--- src/rtl/address_arbiter.sv ---
// Round-robin arbiter sharing one histogram-memory address port among NREQ
// address generators, with a forced idle gap after each issue.
module address_arbiter #(
  parameter int NREQ        = 4,
  parameter int ADDRESSBITS = 8,
  parameter int GAP         = 2
) (
  input  logic                        clock,
  input  logic                        reset,
  input  logic [NREQ-1:0]             req,
  input  logic [NREQ*ADDRESSBITS-1:0] reqAddress,
  input  logic                        storageReady,
  output logic [NREQ-1:0]             grant,
  output logic [ADDRESSBITS-1:0]      address,
  output logic                        newAddress,
  output logic                        busy,
  output logic [15:0]                 issueCount
);

  localparam int unsigned N        = NREQ;
  localparam int unsigned PTRW     = (NREQ > 1) ? $clog2(NREQ) : 1;
  localparam logic [3:0]  GAP_INIT = 4'(GAP);

  typedef enum logic {
    ST_IDLE,
    ST_GAP
  } state_t;

  state_t                  state_q, state_d;
  logic [3:0]              gap_cnt_q, gap_cnt_d;
  logic [PTRW-1:0]         ptr_q, ptr_d;
  logic [NREQ-1:0]         grant_q, grant_d;
  logic [ADDRESSBITS-1:0]  address_q, address_d;
  logic                    new_address_q, new_address_d;
  logic                    busy_q, busy_d;
  logic [15:0]             issue_count_q, issue_count_d;

  logic                    found;
  logic [PTRW-1:0]         win_idx;
  logic [PTRW-1:0]         cand_idx;

  // First requester with req high, searching from ptr upward modulo NREQ.
  always_comb begin
    found    = 1'b0;
    win_idx  = '0;
    cand_idx = '0;
    for (int unsigned i = 0; i < N; i++) begin
      cand_idx = PTRW'((32'(ptr_q) + i) % N);
      if (!found && req[cand_idx]) begin
        found   = 1'b1;
        win_idx = cand_idx;
      end
    end
  end

  always_comb begin
    state_d       = state_q;
    gap_cnt_d     = gap_cnt_q;
    ptr_d         = ptr_q;
    grant_d       = '0;
    address_d     = address_q;
    new_address_d = 1'b0;
    busy_d        = busy_q;
    issue_count_d = issue_count_q;
    case (state_q)
      ST_IDLE: begin
        if (storageReady && found) begin
          address_d        = reqAddress[32'(win_idx)*ADDRESSBITS +: ADDRESSBITS];
          new_address_d    = 1'b1;
          grant_d[win_idx] = 1'b1;
          ptr_d            = PTRW'((32'(win_idx) + 1) % N);
          gap_cnt_d        = GAP_INIT;
          state_d          = ST_GAP;
          busy_d           = 1'b1;
          if (issue_count_q != 16'hFFFF) begin
            issue_count_d = issue_count_q + 16'd1;
          end
        end
      end
      ST_GAP: begin
        gap_cnt_d = gap_cnt_q - 4'd1;
        if (gap_cnt_q == 4'd1) begin
          state_d = ST_IDLE;
          busy_d  = 1'b0;
        end
      end
      default: state_d = ST_IDLE;
    endcase
  end

  always_ff @(posedge clock or posedge reset) begin
    if (reset) begin
      state_q       <= ST_IDLE;
      gap_cnt_q     <= '0;
      ptr_q         <= '0;
      grant_q       <= '0;
      address_q     <= '0;
      new_address_q <= 1'b0;
      busy_q        <= 1'b0;
      issue_count_q <= '0;
    end else begin
      state_q       <= state_d;
      gap_cnt_q     <= gap_cnt_d;
      ptr_q         <= ptr_d;
      grant_q       <= grant_d;
      address_q     <= address_d;
      new_address_q <= new_address_d;
      busy_q        <= busy_d;
      issue_count_q <= issue_count_d;
    end
  end

  assign grant      = grant_q;
  assign address    = address_q;
  assign newAddress = new_address_q;
  assign busy       = busy_q;
  assign issueCount = issue_count_q;

endmodule

--- config.mk ---
export PLATFORM = ihp-sg13g2
export DESIGN_NAME = address_arbiter
export DESIGN_NICKNAME = d
export VERILOG_FILES = /design/src/rtl/address_arbiter.sv
export SDC_FILE = /design/constraint.sdc
export NUM_CORES = 1
export LEC_CHECK = 0
export BUFFER_PORTS_ARGS = -buffer_cell sg13g2_buf_4
export CAP_MARGIN = 20
export CORE_ASPECT_RATIO = 1.25
export CORE_MARGIN = 20
export CORE_UTILIZATION = 56
export DETAILED_ROUTE_END_ITERATION = 8
export PLACE_DENSITY = 0.95
export SYNTH_ARGS = -nofsm -noshare
export SYNTH_HDL_FRONTEND = slang
export SYNTH_SLANG_ARGS = --single-unit
--- constraint.sdc ---
create_clock -name clock -period 3.24 [get_ports clock]
set_input_delay 0.324 -clock clock [delete_from_list [all_inputs] [get_ports clock]]
set_output_delay 0.324 -clock clock [all_outputs]
set_load 0.05 [all_outputs]
--- ihp-sg13g2_excerpts/config.mk ---
# From ihp-sg13g2/config.mk (excerpt)
# The design's config.mk overrides what is set with ?=.
export DONT_USE_CELLS += \
sg13g2_lgcp_1 \
sg13g2_sighold \
sg13g2_slgcp_1 \
sg13g2_dfrbp_2
export CORE_MARGIN ?= 17.5
export PLACE_DENSITY ?= 0.65
export MIN_ROUTING_LAYER    ?= Metal2
export MAX_ROUTING_LAYER    ?= Metal5
--- ihp-sg13g2_excerpts/tech.lef ---
# From ihp-sg13g2/lef/sg13g2_tech.lef (excerpt)
LAYER Metal2
  TYPE ROUTING ;
  DIRECTION VERTICAL ;
  PITCH 0.48 ;
  WIDTH 0.20 ;
END Metal2
LAYER Metal3
  TYPE ROUTING ;
  DIRECTION HORIZONTAL ;
  PITCH 0.42 ;
  WIDTH 0.20 ;
END Metal3
LAYER Metal4
  TYPE ROUTING ;
  DIRECTION VERTICAL ;
  PITCH 0.48 ;
  WIDTH 0.20 ;
END Metal4
LAYER Metal5
  TYPE ROUTING ;
  DIRECTION HORIZONTAL ;
  PITCH 0.42 ;
  WIDTH 0.20 ;
END Metal5
# From ihp-sg13g2/lef/sg13g2_stdcell.lef (excerpt)
SITE CoreSite
  CLASS CORE ;
  SIZE 0.48 BY 3.78 ;
END CoreSite
--- ihp-sg13g2_excerpts/setRC.tcl ---
# From ihp-sg13g2/setRC.tcl (excerpt)
# Resistance in kohm and capacitance in pF, per um of wire. Final timing uses extracted values instead.
set_layer_rc -layer Metal2 -resistance 2.53519E-03 -capacitance 1.69121E-04
set_layer_rc -layer Metal3 -resistance 1.54329E-03 -capacitance 1.82832E-04
set_layer_rc -layer Metal4 -resistance 6.31424E-04 -capacitance 1.66454E-04
set_layer_rc -layer Metal5 -resistance 6.84051E-04 -capacitance 8.57431E-05
set_wire_rc -signal -resistance 2.07259E-03 -capacitance 1.73072E-04
set_wire_rc -clock -resistance 2.48603E-03 -capacitance 1.44812E-04
--- ihp-sg13g2_excerpts/cells.lib ---
/* An excerpt, not the whole library; the values are those that the flow read. Cells: for some kinds
   of gate, the type with the most total area after synthesis of run 1. It also covers part of the
   worst setup path after layout of run 1. Delay tables are given for some arcs of that path. Of an
   arc's conditions, only those that set its delay on the path are kept. Everything else is left
   out. */
/* ihp-sg13g2/lib/sg13g2_stdcell_typ_1p20V_25C.lib */
library (sg13g2_stdcell_typ_1p20V_25C) {
  delay_model : table_lookup;
  capacitive_load_unit (1,pf);
  leakage_power_unit : "1pW";
  time_unit : "1ns";
  voltage_unit : "1V";
  input_threshold_pct_fall : 50;
  input_threshold_pct_rise : 50;
  nom_temperature : 25;
  nom_voltage : 1.2;
  output_threshold_pct_fall : 50;
  output_threshold_pct_rise : 50;
  slew_lower_threshold_pct_fall : 20;
  slew_lower_threshold_pct_rise : 20;
  slew_upper_threshold_pct_fall : 80;
  slew_upper_threshold_pct_rise : 80;
  operating_conditions (sg13g2_stdcell_typ_1p20V_25C) {
    process : 1;
    temperature : 25;
    voltage : 1.2;
  }
  lu_table_template (TIMING_DELAY_7x7ds1) {
    variable_1 : input_net_transition;
    variable_2 : total_output_net_capacitance;
  }
  cell (sg13g2_a221oi_1) {
    area : 14.5152;
    pin (Y) {
      direction : "output";
      function : "!((A1*A2)+(B1*B2)+C1)";
      timing () {
        related_pin : "B2";
        timing_sense : negative_unate;
        timing_type : combinational;
        when : "(A1 * !A2 * B1 * !C1)";
        cell_rise (TIMING_DELAY_7x7ds1) {
          index_1 ("0.0186, 0.0966, 0.174, 0.3294, 0.6408, 1.263, 2.5074");
          index_2 ("0.001, 0.0234, 0.039, 0.0648, 0.108, 0.18, 0.3");
          values ( \
            "0.107336, 0.3069, 0.444153, 0.670791, 1.05023, 1.68157, 2.73412", \
            "0.136267, 0.33759, 0.475176, 0.70241, 1.08132, 1.71433, 2.76564", \
            "0.157489, 0.364341, 0.502094, 0.729024, 1.10886, 1.74051, 2.79396", \
            "0.190059, 0.415989, 0.55627, 0.784059, 1.16386, 1.79589, 2.8489", \
            "0.23475, 0.5061, 0.657984, 0.894278, 1.27707, 1.90975, 2.9628", \
            "0.292029, 0.639331, 0.81966, 1.08393, 1.48967, 2.13348, 3.18669", \
            "0.375875, 0.83052, 1.06028, 1.38107, 1.84952, 2.54799, 3.6347" \
          );
        }
      }
    }
    pin (A1) {
      direction : "input";
      capacitance : 0.00296655;
    }
    pin (A2) {
      direction : "input";
      capacitance : 0.00300247;
    }
    pin (B1) {
      direction : "input";
      capacitance : 0.00292453;
    }
    pin (B2) {
      direction : "input";
      capacitance : 0.00302059;
    }
    pin (C1) {
      direction : "input";
      capacitance : 0.0028559;
    }
  }
  cell (sg13g2_dfrbpq_1) {
    area : 48.9888;
    cell_leakage_power : 510.516;
    pin (Q) {
      direction : "output";
      function : "IQ";
    }
    pin (CLK) {
      direction : "input";
      capacitance : 0.00276968;
    }
    pin (D) {
      direction : "input";
      capacitance : 0.00141962;
    }
    pin (RESET_B) {
      direction : "input";
      capacitance : 0.00508666;
    }
    ff (IQ,IQN) {
      clear : "RESET_B'";
      clocked_on : "CLK";
      next_state : "D";
    }
  }
  cell (sg13g2_nand3b_1) {
    area : 12.7008;
    cell_leakage_power : 134.524;
    pin (Y) {
      direction : "output";
      function : "!(!A_N*B*C)";
      timing () {
        related_pin : "A_N";
        timing_sense : positive_unate;
        timing_type : combinational;
        cell_rise (TIMING_DELAY_7x7ds1) {
          index_1 ("0.0186, 0.0966, 0.174, 0.3294, 0.6408, 1.263, 2.5074");
          index_2 ("0.001, 0.0234, 0.039, 0.0648, 0.108, 0.18, 0.3");
          values ( \
            "0.0549079, 0.1195, 0.162832, 0.234508, 0.354152, 0.553448, 0.885461", \
            "0.088347, 0.153572, 0.19705, 0.268636, 0.388261, 0.587871, 0.919588", \
            "0.109583, 0.17525, 0.218786, 0.290191, 0.409819, 0.609231, 0.94149", \
            "0.139806, 0.207043, 0.25019, 0.321721, 0.441278, 0.640783, 0.972894", \
            "0.180736, 0.252942, 0.295869, 0.367354, 0.48638, 0.685741, 1.01781", \
            "0.236668, 0.320865, 0.363197, 0.434253, 0.55363, 0.751948, 1.08296", \
            "0.308638, 0.411987, 0.459141, 0.530151, 0.649159, 0.848522, 1.18019" \
          );
        }
      }
    }
    pin (A_N) {
      direction : "input";
      capacitance : 0.00222256;
    }
    pin (B) {
      direction : "input";
      capacitance : 0.00297309;
    }
    pin (C) {
      direction : "input";
      capacitance : 0.00298984;
    }
  }
  cell (sg13g2_o21ai_1) {
    area : 9.072;
    cell_leakage_power : 126.64;
    pin (Y) {
      direction : "output";
      function : "!((A1+A2)*B1)";
    }
    pin (A1) {
      direction : "input";
      capacitance : 0.00337155;
    }
    pin (A2) {
      direction : "input";
      capacitance : 0.0033406;
    }
    pin (B1) {
      direction : "input";
      capacitance : 0.00320963;
    }
  }
  cell (sg13g2_or3_1) {
    area : 12.7008;
    pin (X) {
      direction : "output";
      function : "(A+B+C)";
      timing () {
        related_pin : "C";
        timing_sense : positive_unate;
        timing_type : combinational;
        cell_fall (TIMING_DELAY_7x7ds1) {
          index_1 ("0.0186, 0.0966, 0.174, 0.3294, 0.6408, 1.263, 2.5074");
          index_2 ("0.001, 0.0234, 0.039, 0.0648, 0.108, 0.18, 0.3");
          values ( \
            "0.11264, 0.18736, 0.225768, 0.284654, 0.381402, 0.541525, 0.807811", \
            "0.141305, 0.216676, 0.254781, 0.314059, 0.410709, 0.570823, 0.837259", \
            "0.164365, 0.241043, 0.27962, 0.339115, 0.436031, 0.596188, 0.862563", \
            "0.199386, 0.278259, 0.316905, 0.37684, 0.474305, 0.634851, 0.901166", \
            "0.247848, 0.333104, 0.372336, 0.432446, 0.529649, 0.690653, 0.957826", \
            "0.310212, 0.407046, 0.448191, 0.509213, 0.606431, 0.766258, 1.0334", \
            "0.393843, 0.510343, 0.555991, 0.619816, 0.718433, 0.879112, 1.14576" \
          );
        }
      }
    }
    pin (A) {
      direction : "input";
      capacitance : 0.00259423;
    }
    pin (B) {
      direction : "input";
      capacitance : 0.00252763;
    }
    pin (C) {
      direction : "input";
      capacitance : 0.00240308;
    }
  }
}
# Word level (Yosys, flattened, before mapping)
# Cells that the tools add are included.
[op_classes]
n_addsub = 6
magnitude_cmp = 6
n_eq_ne = 4
n_shift = 1
n_mux = 29
bitwise_logic = 1
n_reduce_logical = 11
[op_table]
columns = ["operator", "count"]
rows = [
  ["32-bit by 6-bit variable part select with 8-bit output", 1],
  ["16-bit by 1-bit adder with 16-bit output (second input constant)", 1],
  ["16-bit != test (second input constant)", 1],
  ["2-bit by 3-bit less-than comparator with 1-bit output (second input constant)", 5],
  ["1-bit 2-to-1 mux", 14],
  ["4-bit 2-to-1 mux", 3],
  ["1-bit binary-select mux with 2-bit select", 4],
  ["2-bit 2-to-1 mux", 4],
  ["4-bit case mux with 2 select lines", 1],
  ["1-bit logical AND", 5],
  ["2-bit by 1-bit adder with 2-bit output (second input constant)", 2],
  ["2-bit adder (second input constant)", 2],
  ["4-bit by 1-bit == test with 1-bit output (second input constant)", 1],
  ["1-bit case mux with 2 select lines", 2],
  ["2-bit AND reduction", 2],
  ["4-bit by 1-bit subtractor with 4-bit output (second input constant)", 1],
  ["1-bit zero test", 3],
  ["3-bit AND reduction", 1],
  ["1-bit demux with 2-bit select", 1],
  ["2-bit by 1-bit >= comparator with 1-bit output (second input constant)", 1],
  ["2-bit by 1-bit != test with 1-bit output (second input constant)", 1],
  ["2-bit != test (second input constant)", 1],
  ["1-bit inverter", 1],
]
[totals]
reg_bits = 37
input_bits = 39
output_inout_bits = 30
wordCells = 66

# Logic depth before layout (Yosys ltp)
# Gate-level depths: netlist of run 1.
[depth]
word_depth = 18
ltp_mapped = 8
ltp_nobuf = 7

# Worst setup path after synthesis of run 1
# OpenSTA, ideal clock, no wires.
[synth_path]
kind = "reg-to-reg"
startpoint = "register issue_count_q[1] (netlist: issueCount[1])"
endpoint = "register issue_count_q[10] (netlist: issueCount[10])"
setup_time_ns = 0.124
arrival_time_ns = 1.246
required_time_ns = 3.116
setup_slack_ns = 1.871
stages_incl_launch_ff = 6
path_buffers = 0
period_less_slack_ns = 1.369
path_cell_list = "dfrbpq_1 > nand4_1 > nor4_2 > nand4_1 > nor2_2 > mux2_1"
[synth_via]
elab_chain_cells = 2
word_cells_on_any_way = 3
cone_classes = "1 x add/sub; 1 x eq/ne; 1 x reduce/logical"
[synth_rtl]
columns = ["item", "line_no", "text"]
rows = [
  ["start, declared", "36", "logic [15:0] issue_count_q, issue_count_d;"],
  ["start signal, assigned", "109", "issue_count_q <= issue_count_d;"],
  ["branches (longest 2 deep; another with 16-bit by 1-bit adder with 16-bit output)", "-", ""],
]
# Several ways; the timed one is not identified.
# A chain may end at the register's enable or synchronous reset.

# Worst setup path after layout of run 1
[layout_path]
startpoint = "register ptr_q[1]"
endpoint = "register address_q[4] (netlist: address[4])"
[layout_via]
elab_chain_cells = 14
word_cells_on_any_way = 28
cone_classes = "3 x add/sub; 1 x shift; 16 x mux; 8 x reduce/logical"
[layout_rtl]
columns = ["item", "line_no", "text"]
rows = [
  ["start, declared", "31", "logic [PTRW-1:0] ptr_q, ptr_d;"],
  ["start signal, assigned", "104", "ptr_q <= ptr_d;"],
  ["branches (longest 14 deep; another with 2-bit by 1-bit adder with 2-bit output)", "-", ""],
  ["end signal, assigned", "106", "address_q <= address_d;"],
  ["end, declared", "33", "logic [ADDRESSBITS-1:0] address_q, address_d;"],
]
# Several ways; the timed one is not identified. The select of a mux whose other input is x is not followed.

# Cells and area after synthesis of run 1, for the excerpt's cell types
[synth_cell_usage]
columns = ["lib_cell", "count", "area_um2"]
rows = [
  ["dfrbpq_1", 37, 1812.6],
  ["nand3b_1", 16, 203.2],
  ["o21ai_1", 21, 190.5],
  ["a221oi_1", 9, 130.6],
  ["or3_1", 8, 101.6],
  ["other types (28)", 129, 1253.7],
  ["total", 220, 3692.2],
]

# Slew, load and delay along the final worst setup path of run 1
# With extracted wires. A load is pins plus wire; the timer also models wire resistance, so a delay can differ from the table's value at that load.
[layout_launch]
kind = "reg-to-reg"
launch_clk_at_ns = 0.2191
[layout_arcs]
columns = ["lib_cell", "pins", "edge_in_out", "input_wire_delay_ns", "input_slew_ns", "fanout", "output_load_pF", "cell_delay_ns"]
rows = [
  ["dfrbpq_1", "CLK to Q", "rise to rise", 0.0000, 0.0404, 6, 0.0294, 0.2487],
  ["nand2_1", "A to Y", "rise to fall", 0.0006, 0.1251, 2, 0.0081, 0.0960],
  ["a221oi_1", "B2 to Y", "fall to rise", 0.0001, 0.0727, 5, 0.0209, 0.3057],
  ["buf_1", "A to X", "rise to rise", 0.0003, 0.3159, 8, 0.0290, 0.2152],
  ["buf_1", "A to X", "rise to rise", 0.0004, 0.1254, 8, 0.0306, 0.1773],
  ["buf_1", "A to X", "rise to rise", 0.0003, 0.1309, 8, 0.0285, 0.1729],
  ["nand3b_1", "A_N to Y", "rise to rise", 0.0003, 0.1225, 1, 0.0042, 0.1046],
  ["a21oi_1", "A1 to Y", "rise to fall", 0.0000, 0.0484, 1, 0.0078, 0.0809],
  ["or3_1", "C to X", "fall to fall", 0.0001, 0.0680, 1, 0.0017, 0.1330],
]
[layout_capture]
arrival_time_ns = 1.7556
required_time_ns = 3.3449
setup_slack_ns = 1.5894

==> impl_metrics.toml, run 1 <==
[floorplan]
tapCellCount = 0
start_util_pct = 59.0
die_x_um = 113
die_area_um2 = 14700
die_h_um = 131
rows = 23
core_area_um2 = 6260
ios = 69

[synth]
synth_top_area_share_pct = 49.1
yosys_warnings = 1
synthTopCellsByCount = "dfrbpq_1, o21ai_1, nand3b_1"
synth_top_cell_by_area = "dfrbpq_1"
yosysMostFrequentCell = "dfrbpq_1"
syn_nets = 259
syn_inst = 220
syn_area_um2 = 3690
ys.flop_type = "dfrbpq_1"
avgSynthCellArea_um2 = 16.8
ys_types = 33
synthTopCellsByArea = "dfrbpq_1, nand3b_1, o21ai_1"
ys_ff_latch = 37
synth-seq-area-share_pct = 49.1

[clock_network]
cts-root-buf = "buf_4"
cts_tree = "built"
path_clk_slew_ns = 0.04
cts_setup_buffers = 0
clock_path_buffers = 2
clock-sinks = 37
cts_buffers = 9
insertion_delay_ns = 0.22
cts_resized = 0
postCtsHoldBufs = 0
htreeDepth = 3

[worst_setup_path]
ff2ff_setup_slack_ns = 1.59
reg2reg_depth = 8
startpoint = "ptr_q[1]"
r2r-end = "address[4]"
cp-start-kind = "flop"
worstSetupEndpointType = "flop"
worstPathArrival_ns = 1.76
crit_fanout = 8
crit_required_ns = 3.34
r2r-start = "ptr_q[1]"
critPathKind = "reg -> reg"

[outcome]
status = "completed"

[timing]
maxSlewViolCount = 0
max_freq_mhz = 606
relSlewSlack_pct = 87.4
tightestPinTransition_ns = 0.316
final-setup-viol-count = 0
post-route-min-period_ns = 1.65
skew_ns = 0.00425
hold_viol_final = 0
rsz0062_at_grt = "no"
setup_tns_ns = 0
post-route-period-util_pct = 50.9
setup_ws_ns = 1.59
drv_fanout = 0

[global_route]
antenna_found_initial = 0
grt_overflow = 0
grt_max_degree = 9
grt_pass1_wl_um = 11900
grt_pass1_vias = 1829
globalRouteTotalUtil_pct = 7.39

[layout]
areaGrowthSynthToFinish_pct = 31.5
multi_input_area_um2 = 1710
seqCellArea_um2 = 1810
stdcell_count = 306
fillers = 267
fin_area_um2 = 4860
antenna_cells = 0
final_net_count = 344
drive_gt1_share_pct = 27.1

[power]
ir_worst_vdd_mv = 1.60
finalPower_w = 0.00168
power.leakage_nw = 124
powerDensity_nw_per_um2 = 346

[run]
cap_violations = 0

[placement]
dp_slack_ns = 1.47
dp_hpwl_um = 6420
place_area_um2 = 4710
place_congestion = 0.586
placedCellCount = 294
port_buffers = 68

[min_path]
holdPathStages = 2
hp-class = "reg -> reg"
whs_endpoint = "issueCount[13]"
hp-start = "issueCount[13]"

[drt]
drtIter0Drc = 108
wirelength_um = 7720
avgRoutedWirePerCell_um = 25.2
vias_per_cell = 6.01
drtAntennaViolNets = 0
drc = 0
dr.pass1.iters = 4
vias = 1838
## area by class of cell
cell class                 instances  share of cell area (%)
clock buffer                       9                    2.69
clock inverter                     3                   0.336
inverter                          12                    1.38
multi-input combinational        158                    35.1
sequential                        37                    37.3
timing repair buffer              87                    23.2
## flip-flops by register name, indices dropped and copies added, names as in the netlist
signal	cells
busy	1
issueCount	16
address	8
grant	4
newAddress	1
state_q	1
gap_cnt_q	4
ptr_q	2
## power breakdown
part           internal, W  switching [W]
sequential        0.000799      0.0000795
clock             0.000104      0.0000981
combinational     0.000261       0.000337
## per-layer routing
layer | share of wire, % | GRT usage (%) | routed length [um]
Metal3 | 46 | 11.8 | 3560
Metal2 | 51 | 18.5 | 3900
Metal5 | 0 | 0 | 0
Metal4 | 3.3 | 0.0321 | 251
## cells in the final DEF, fill, tap and decap left out, types with 9 or more instances in the layout
cell type  instances
buf_1             19
nand2_1           14
dfrbpq_1          37
nand3b_1          16
o21ai_1           21
inv_1             14
a221oi_1           9
a21oi_1           15
buf_4             77
and2_1            12
## logic make-up after synthesis
family / count (synthesis) / share of synthesized area (%)
simple gates: 92 / 25.2
compound gates: 52 / 14.7
flops: 37 / 49.1
buf+inv: 25 / 4.72
xor+xnor: 7 / 2.75
mux: 7 / 3.54
## critical path, cell delays in order, from the launching register on
cell and delay [ns]:
dfrbpq_1 0.25, nand2_1 0.10, a221oi_1 0.31, buf_1 0.22, buf_1 0.18, buf_1 0.17
nand3b_1 0.10, a21oi_1 0.08, or3_1 0.13
## worst max-delay path by stage
stage	end	slack, ns	cells past startpoint
2_1_floorplan	issueCount[10]	1.87	5
3_3_place_gp	address[4]	1.49	9
3_5_place_dp	address[3]	1.47	9
4_1_cts	address[3]	1.59	8
5_1_grt	address[2]	1.45	8
6_report	address[4]	1.59	8
## metrics by stage
step           utilization [%]  hold slack, ns
2_1_floorplan                -           0.299
3_3_place_gp              75.2           0.288
3_5_place_dp              75.2           0.293
4_1_cts                   77.6           0.316
5_1_grt                   77.6           0.330
6_report                  77.6           0.316
Power figures use the tool's default switching activity.
==> run 2, diff against run 1 <==
--- a/config.mk
+++ b/config.mk
@@ -9,9 +9,9 @@
 export CAP_MARGIN = 20
 export CORE_ASPECT_RATIO = 1.25
 export CORE_MARGIN = 20
-export CORE_UTILIZATION = 56
+export CORE_UTILIZATION = 47
 export DETAILED_ROUTE_END_ITERATION = 8
-export PLACE_DENSITY = 0.95
+export PLACE_DENSITY = 0.88
 export SYNTH_ARGS = -nofsm -noshare
 export SYNTH_HDL_FRONTEND = slang
 export SYNTH_SLANG_ARGS = --single-unit
==> constraint.sdc (replaced) <==
create_clock -name clock -period 1.4 [get_ports clock]
set_input_delay 0.14 -clock clock [delete_from_list [all_inputs] [get_ports clock]]
set_output_delay 0.14 -clock clock [all_outputs]
set_load 0.05 [all_outputs]
==> run 2 against run 1 <==
  * Die area rose by 13%
  * Clock skew about the same
  * Maximum frequency increased by 27%
  * Power up 130%
  * Worst hold slack got worse by 0.090 ns
  * Count of clock-buffer cells in the layout stayed put
  * Combinational power rose by 140%
  * Sequential power up 130%
  * Wire length increased by 3.9%
  * Via count is 0.44% higher
  * Largest cell class unchanged
  * Highest routed layer unchanged
==> impl_metrics.toml, run 2 (same netlist as run 1, synthesis figures left out) <==
[clock_network]
cts-root-buf = "buf_4"
htreeDepth = 3
clock-sinks = 37
postCtsHoldBufs = 0
insertion_delay_ns = 0.22
cts_buffers = 9
cts_tree = "built"
path_clk_slew_ns = 0.04
clock_path_buffers = 2

[drt]
drc = 0
dr.pass1.iters = 4
route.metal3.wl_um = 3740
drtAntennaViolNets = 0
vias_per_cell = 5.88
drtIter0Drc = 96
avgRoutedWirePerCell_um = 25.5
metal2_length_um = 4030
wirelength_um = 8020
vias = 1846
dr_wl_metal4_um = 250

[global_route]
antenna_found_initial = 0
grt_pass1_wl_um = 12000
grt_overflow = 0
globalRouteTotalUtil_pct = 6.74
grt_max_degree = 9
grt_pass1_vias = 1790

[layout]
largest_reg_flops = 16
antenna_cells = 0
layout_commonest_cell = "buf_4"
layout_common_cells = "buf_4, dfrbpq_1, o21ai_1, buf_1, nand3b_1"
final_net_count = 352
areaGrowthSynthToFinish_pct = 33.7
drive_gt1_share_pct = 29.0

[power]
switching_share_pct = 30.7
finalPower_w = 0.00391
p_seq_share_pct = 52.1
clock_power_share_pct = 11.9
ir_worst_vdd_mv = 3.77
comb_power_share_pct = 36.0
intPower_w = 0.00271
power.leakage_nw = 190
powerDensity_nw_per_um2 = 792
p_switching_w = 0.00120

[timing]
relSlewSlack_pct = 90.8
post-route-period-util_pct = 92.8
skew_ns = 0.00397
maxSlewViolCount = 0
post-route-min-period_ns = 1.30
drv_fanout = 0
setup_tns_ns = 0
tightestPinTransition_ns = 0.231
max_freq_mhz = 770
final-setup-viol-count = 0
hold_viol_final = 0
rsz0062_at_grt = "no"

[outcome]
status = "completed"

[worst_setup_path]
worstPathArrival_ns = 1.41
r2r-end = "address[6]"
cp-start-kind = "flop"
cp_slowest_cell = "dfrbpq_1"
ff2ff_setup_slack_ns = 0.10
crit_fanout = 8
critPathMaxStageDelay_ns = 0.25
crit_required_ns = 1.51
r2r-start = "ptr_q[1]"
critPathKind = "reg -> reg"
reg2reg_depth = 8
worstPathCellList = "nand2_1, a221oi_1, buf_2, buf_2, buf_1, o21ai_1, a221oi_1, or3_1"
worstSetupEndpointType = "flop"

[floorplan]
core_area_um2 = 7440
die_area_um2 = 16600
rows = 25
start_util_pct = 49.6
die_x_um = 119
tapCellCount = 0
die_h_um = 139
ios = 69

[run]
cap_violations = 0

[placement]
place_congestion = 0.573
dp_hpwl_um = 6760
port_buffers = 68

[min_path]
hp-class = "in -> async"
[run 2: cell count changes in the layout (fill, tap and decap cells not counted), sizes merged]
cell  change
buf       +8
[run 2: layer usage]
layer	part of all wire, %	track usage (%)
Metal2	50	16.4
Metal5	0	0
Metal4	3.1	0.171
Metal3	47	11.0
[run 2: timing repair]
item / in CTS / in global routing
resized for setup: 0 / 2
setup endpoints to repair: 0 / 6
endpoints found under the hold margin: 0 / 0
setup buffers: 0 / 3
[run 2: through the flow]
step           util (%)  instances  cell area [um2]  worst slack [ns]  hold slack [ns]
2_1_floorplan         -        220             3690            0.0306            0.299
3_3_place_gp       64.0        299             4760             0.103            0.293
3_5_place_dp       64.0        299             4760            0.0482            0.299
4_1_cts            66.0        311             4910            0.0424            0.218
5_1_grt            66.3        314             4940           0.00529            0.211
6_report           66.3        314             4940             0.101            0.226
[run 2: how the worst max path moves through the flow]
stage                     slack (ns)  depth (start not counted)        endpoint          start
after CTS                       0.04                          7      address[5]       ptr_q[1]
after global routing           0.005                          8      address[6]       ptr_q[1]
after floorplan                 0.03                          5  issueCount[10]  issueCount[1]
final                           0.10                          8      address[6]       ptr_q[1]
after global placement          0.10                          7      address[6]       ptr_q[1]
after detailed placement        0.05                          8      address[7]         req[3]
[run 2: power groups by stage]
stage	clock network [W]	registers [W]	logic, W
6_report	0.000464	0.00204	0.00141
3_5_place_dp	0	0.00205	0.00140
2_1_floorplan	0	0.00233	0.000634
3_3_place_gp	0	0.00205	0.00138
4_1_cts	0.000483	0.00204	0.00140
5_1_grt	0.000522	0.00207	0.00150
[run 2: critical path: cells and delay by family, from the launching register on]
family	cells	cell delay, ns
DFF	1	0.25
AOI/OAI and AO/OA	3	0.38
buffers and inverters	3	0.35
and+or+nand+nor	2	0.20
[run 2: layout make-up]
type | count | area [um2]
clock inverters | 3 | 16.3
flip-flops and latches | 37 | 1810
inverters | 12 | 67.1
multi-input cells | 158 | 1710
clock buffers | 9 | 131
fillers | 375 | 2500
repair buffers | 95 | 1200
==> run 3, diff against run 2 <==
--- a/config.mk
+++ b/config.mk
@@ -5,12 +5,14 @@
 export SDC_FILE = /design/constraint.sdc
 export NUM_CORES = 1
 export LEC_CHECK = 0
+export ABC_AREA = 1
 export BUFFER_PORTS_ARGS = -buffer_cell sg13g2_buf_4
 export CAP_MARGIN = 20
 export CORE_ASPECT_RATIO = 1.25
 export CORE_MARGIN = 20
 export CORE_UTILIZATION = 47
 export DETAILED_ROUTE_END_ITERATION = 8
+export MAX_ROUTING_LAYER = Metal4
 export PLACE_DENSITY = 0.88
 export SYNTH_ARGS = -nofsm -noshare
 export SYNTH_HDL_FRONTEND = slang
==> run 3 against run 2 <==
  * The flow now finishes with violations (setup timing)
  * Final cell count rose by 19%
  * Via count rose by 15%
  * Flip-flop and latch count did not move
  * Combinational power rose by 110%
  * Sequential share of layout area fell by 3.3 points
  * Register-to-register slack got worse by 0.26 ns
  * Wire length rose by 15%
  * Synthesized cell count rose by 12%
  * Global-route usage rose by 3.1 points
  * Critical path type unchanged
  * Largest cell class unchanged
  * Largest power group is now combinational logic
==> impl_metrics.toml, run 3 <==
[synth]
synth-seq-area-share_pct = 49.1
syn_inst = 246
synth_top_area_share_pct = 49.1
avgSynthCellArea_um2 = 15.0
ys_types = 26
ys.flop_type = "dfrbpq_1"
yosys_warnings = 1
synthTopCellsByArea = "dfrbpq_1, nand3_1, nand2_1"
yosysMostFrequentCell = "dfrbpq_1"
ys_ff_latch = 37
synth_top_cell_by_area = "dfrbpq_1"
syn_area_um2 = 3690
syn_nets = 285
synthTopCellsByCount = "dfrbpq_1, nand3_1, nand2_1"

[timing]
hold_viol_final = 0
setup_ws_ns = -0.161
post-route-min-period_ns = 1.56
final-setup-viol-count = 24
rsz0062_at_grt = "yes"
skew_ns = 0.00612
relSlewSlack_pct = 90.6
drv_fanout = 0
setup_tns_ns = -2.48
max_freq_mhz = 641
tightestPinTransition_ns = 0.236
maxSlewViolCount = 0
post-route-period-util_pct = 112

[worst_setup_path]
cp-start-kind = "flop"
critPathMaxStageDelay_ns = 0.20
worstPathCellList = "nand2_2, nor3_2, nand4_1, nor3_2, nand2_2, nor2b_2, nand2_2, nor2b_2, nor2_2, xor2_1"
worstSetupEndpointType = "flop"
cp_num_buf_inv = 0
critPathKind = "reg -> reg"
crit_required_ns = 1.49
cpMostUsedCell = "nand2_2"
crit_fanout = 6
cp_slowest_cell = "dfrbpq_2"
cpLargestDelayFamily = "simple AND/OR/NAND/NOR gates"
worstPathArrival_ns = 1.65

[placement]
dp_slack_ns = -0.0176
place_congestion = 0.720
dp_hpwl_um = 6450
port_buffers = 68

[layout]
areaGrowthSynthToFinish_pct = 47.8
largest_reg_flops = 16
final_core_util_pct = 73.3
fillers = 305
drive_gt1_share_pct = 37.6
layout_commonest_cell = "buf_4"
final_net_count = 409
layout_common_cells = "buf_4, buf_1, nand3_1, dfrbpq_1, nand2_1"
antenna_cells = 0

[power]
powerDensity_nw_per_um2 = 1020
power.leakage_nw = 177
finalPower_w = 0.00555
ir_worst_vdd_mv = 10.5

[global_route]
grt_overflow = 0
grt_pass1_vias = 1993
globalRouteTotalUtil_pct = 9.84
grt_max_degree = 9
grt_pass1_wl_um = 12900
antenna_found_initial = 0

[clock_network]
cts_buffers = 9
postCtsHoldBufs = 0
cts-root-buf = "buf_4"
htreeDepth = 3
clock_path_buffers = 2
clock-sinks = 37
cts_tree = "built"
insertion_delay_ns = 0.22
path_clk_slew_ns = 0.05

[drt]
drtIter0Drc = 165
vias_per_cell = 5.68
avgRoutedWirePerCell_um = 24.5
vias = 2131
drc = 0
drtAntennaViolNets = 0
wirelength_um = 9180
dr.pass1.iters = 4

[floorplan]
die_h_um = 139
tapCellCount = 0
rows = 25
die_area_um2 = 16600
ios = 69
start_util_pct = 49.6
die_x_um = 119
core_area_um2 = 7440

[run]
cap_violations = 0

[outcome]
violations = "setup timing"
status = "complete, but fails checks"

[min_path]
hp-class = "in -> reg"
run 3: cell types whose count changed after synthesis, moves of 6 or more:
cell      previous run  this run
nand3b_1            16         0
nor2_1               8        28
and2_1              12         1
buf_1                9         1
nand3_1              7        35
nor2b_2              0         6
nand2_1             14        33
or3_1                8         0
nor2b_1              3        13
inv_1               11        18
o21ai_1             21         8
a221oi_1             9         0
run 3: where the power goes:
group | internal [W] | switching, W
Clock | 0.000274 | 0.000255
Combinational | 0.00134 | 0.00165
Sequential | 0.00189 | 0.000139
run 3: final timing paths:
kind                          startpoint            end  slack [ns]  depth (start not counted)
setup / recovery           issueCount[0]  issueCount[0]       -0.16                         10
hold / removal             reqAddress[1]     address[1]        0.19                          4
setup reg to reg           issueCount[0]  issueCount[0]       -0.16                         10
hold reg to reg                  state_q           busy        0.30                          1
max in group asynchronous          reset   gap_cnt_q[3]        0.81                          3
min in group asynchronous          reset     address[1]        0.29                          2
run 3: what timing repair did:
action	CTS	global route
setup buffers	3	27
gates cloned	0	0
pin swaps	5	21
gates resized for setup	5	31
setup endpoints to repair	12	29
run 3: tightest hold or removal path: cells and delay by family:
family,cells,cell delay (ns)
compound gates,1,0.06
buf+inv,1,0.06
simple gates,2,0.12
run 3: metrics by stage:
step                hold slack [ns]  std cells  cell area, um2
floorplan                     0.270        246            3700
global placement              0.282        329            4800
detailed placement            0.283        329            4800
CTS                           0.194        348            5030
global route                  0.201        375            5450
finish                        0.193        375            5450
run 3: kinds of logic (layout without fill, tap and decap cells):
group	after synthesis	count (layout)	share of synthesized area [%]
AO/OA/AOI/OAI	22	22	5.46
XOR/XNOR	11	11	4.33
buffers and inverters	28	157	5.70
flip-flops	37	37	49.1
AND/OR/NAND/NOR	148	148	35.4
run 3: metal layers:
layer / GRT usage [%] / wire, um
Metal5: - / 0
Metal3: 10.1 / 3590
Metal2: 19.4 / 5210
Metal4: 0 / 378
run 3: final cells by class:
type                       count  area (um2)  area share (%)
sequential                    37        1820            33.4
multi-input combinational    181        1760            32.2
timing repair buffer         120        1570            28.9
clock buffer                  13         160            2.93
inverter                      21         123            2.26
clock inverter                 3        16.3           0.299
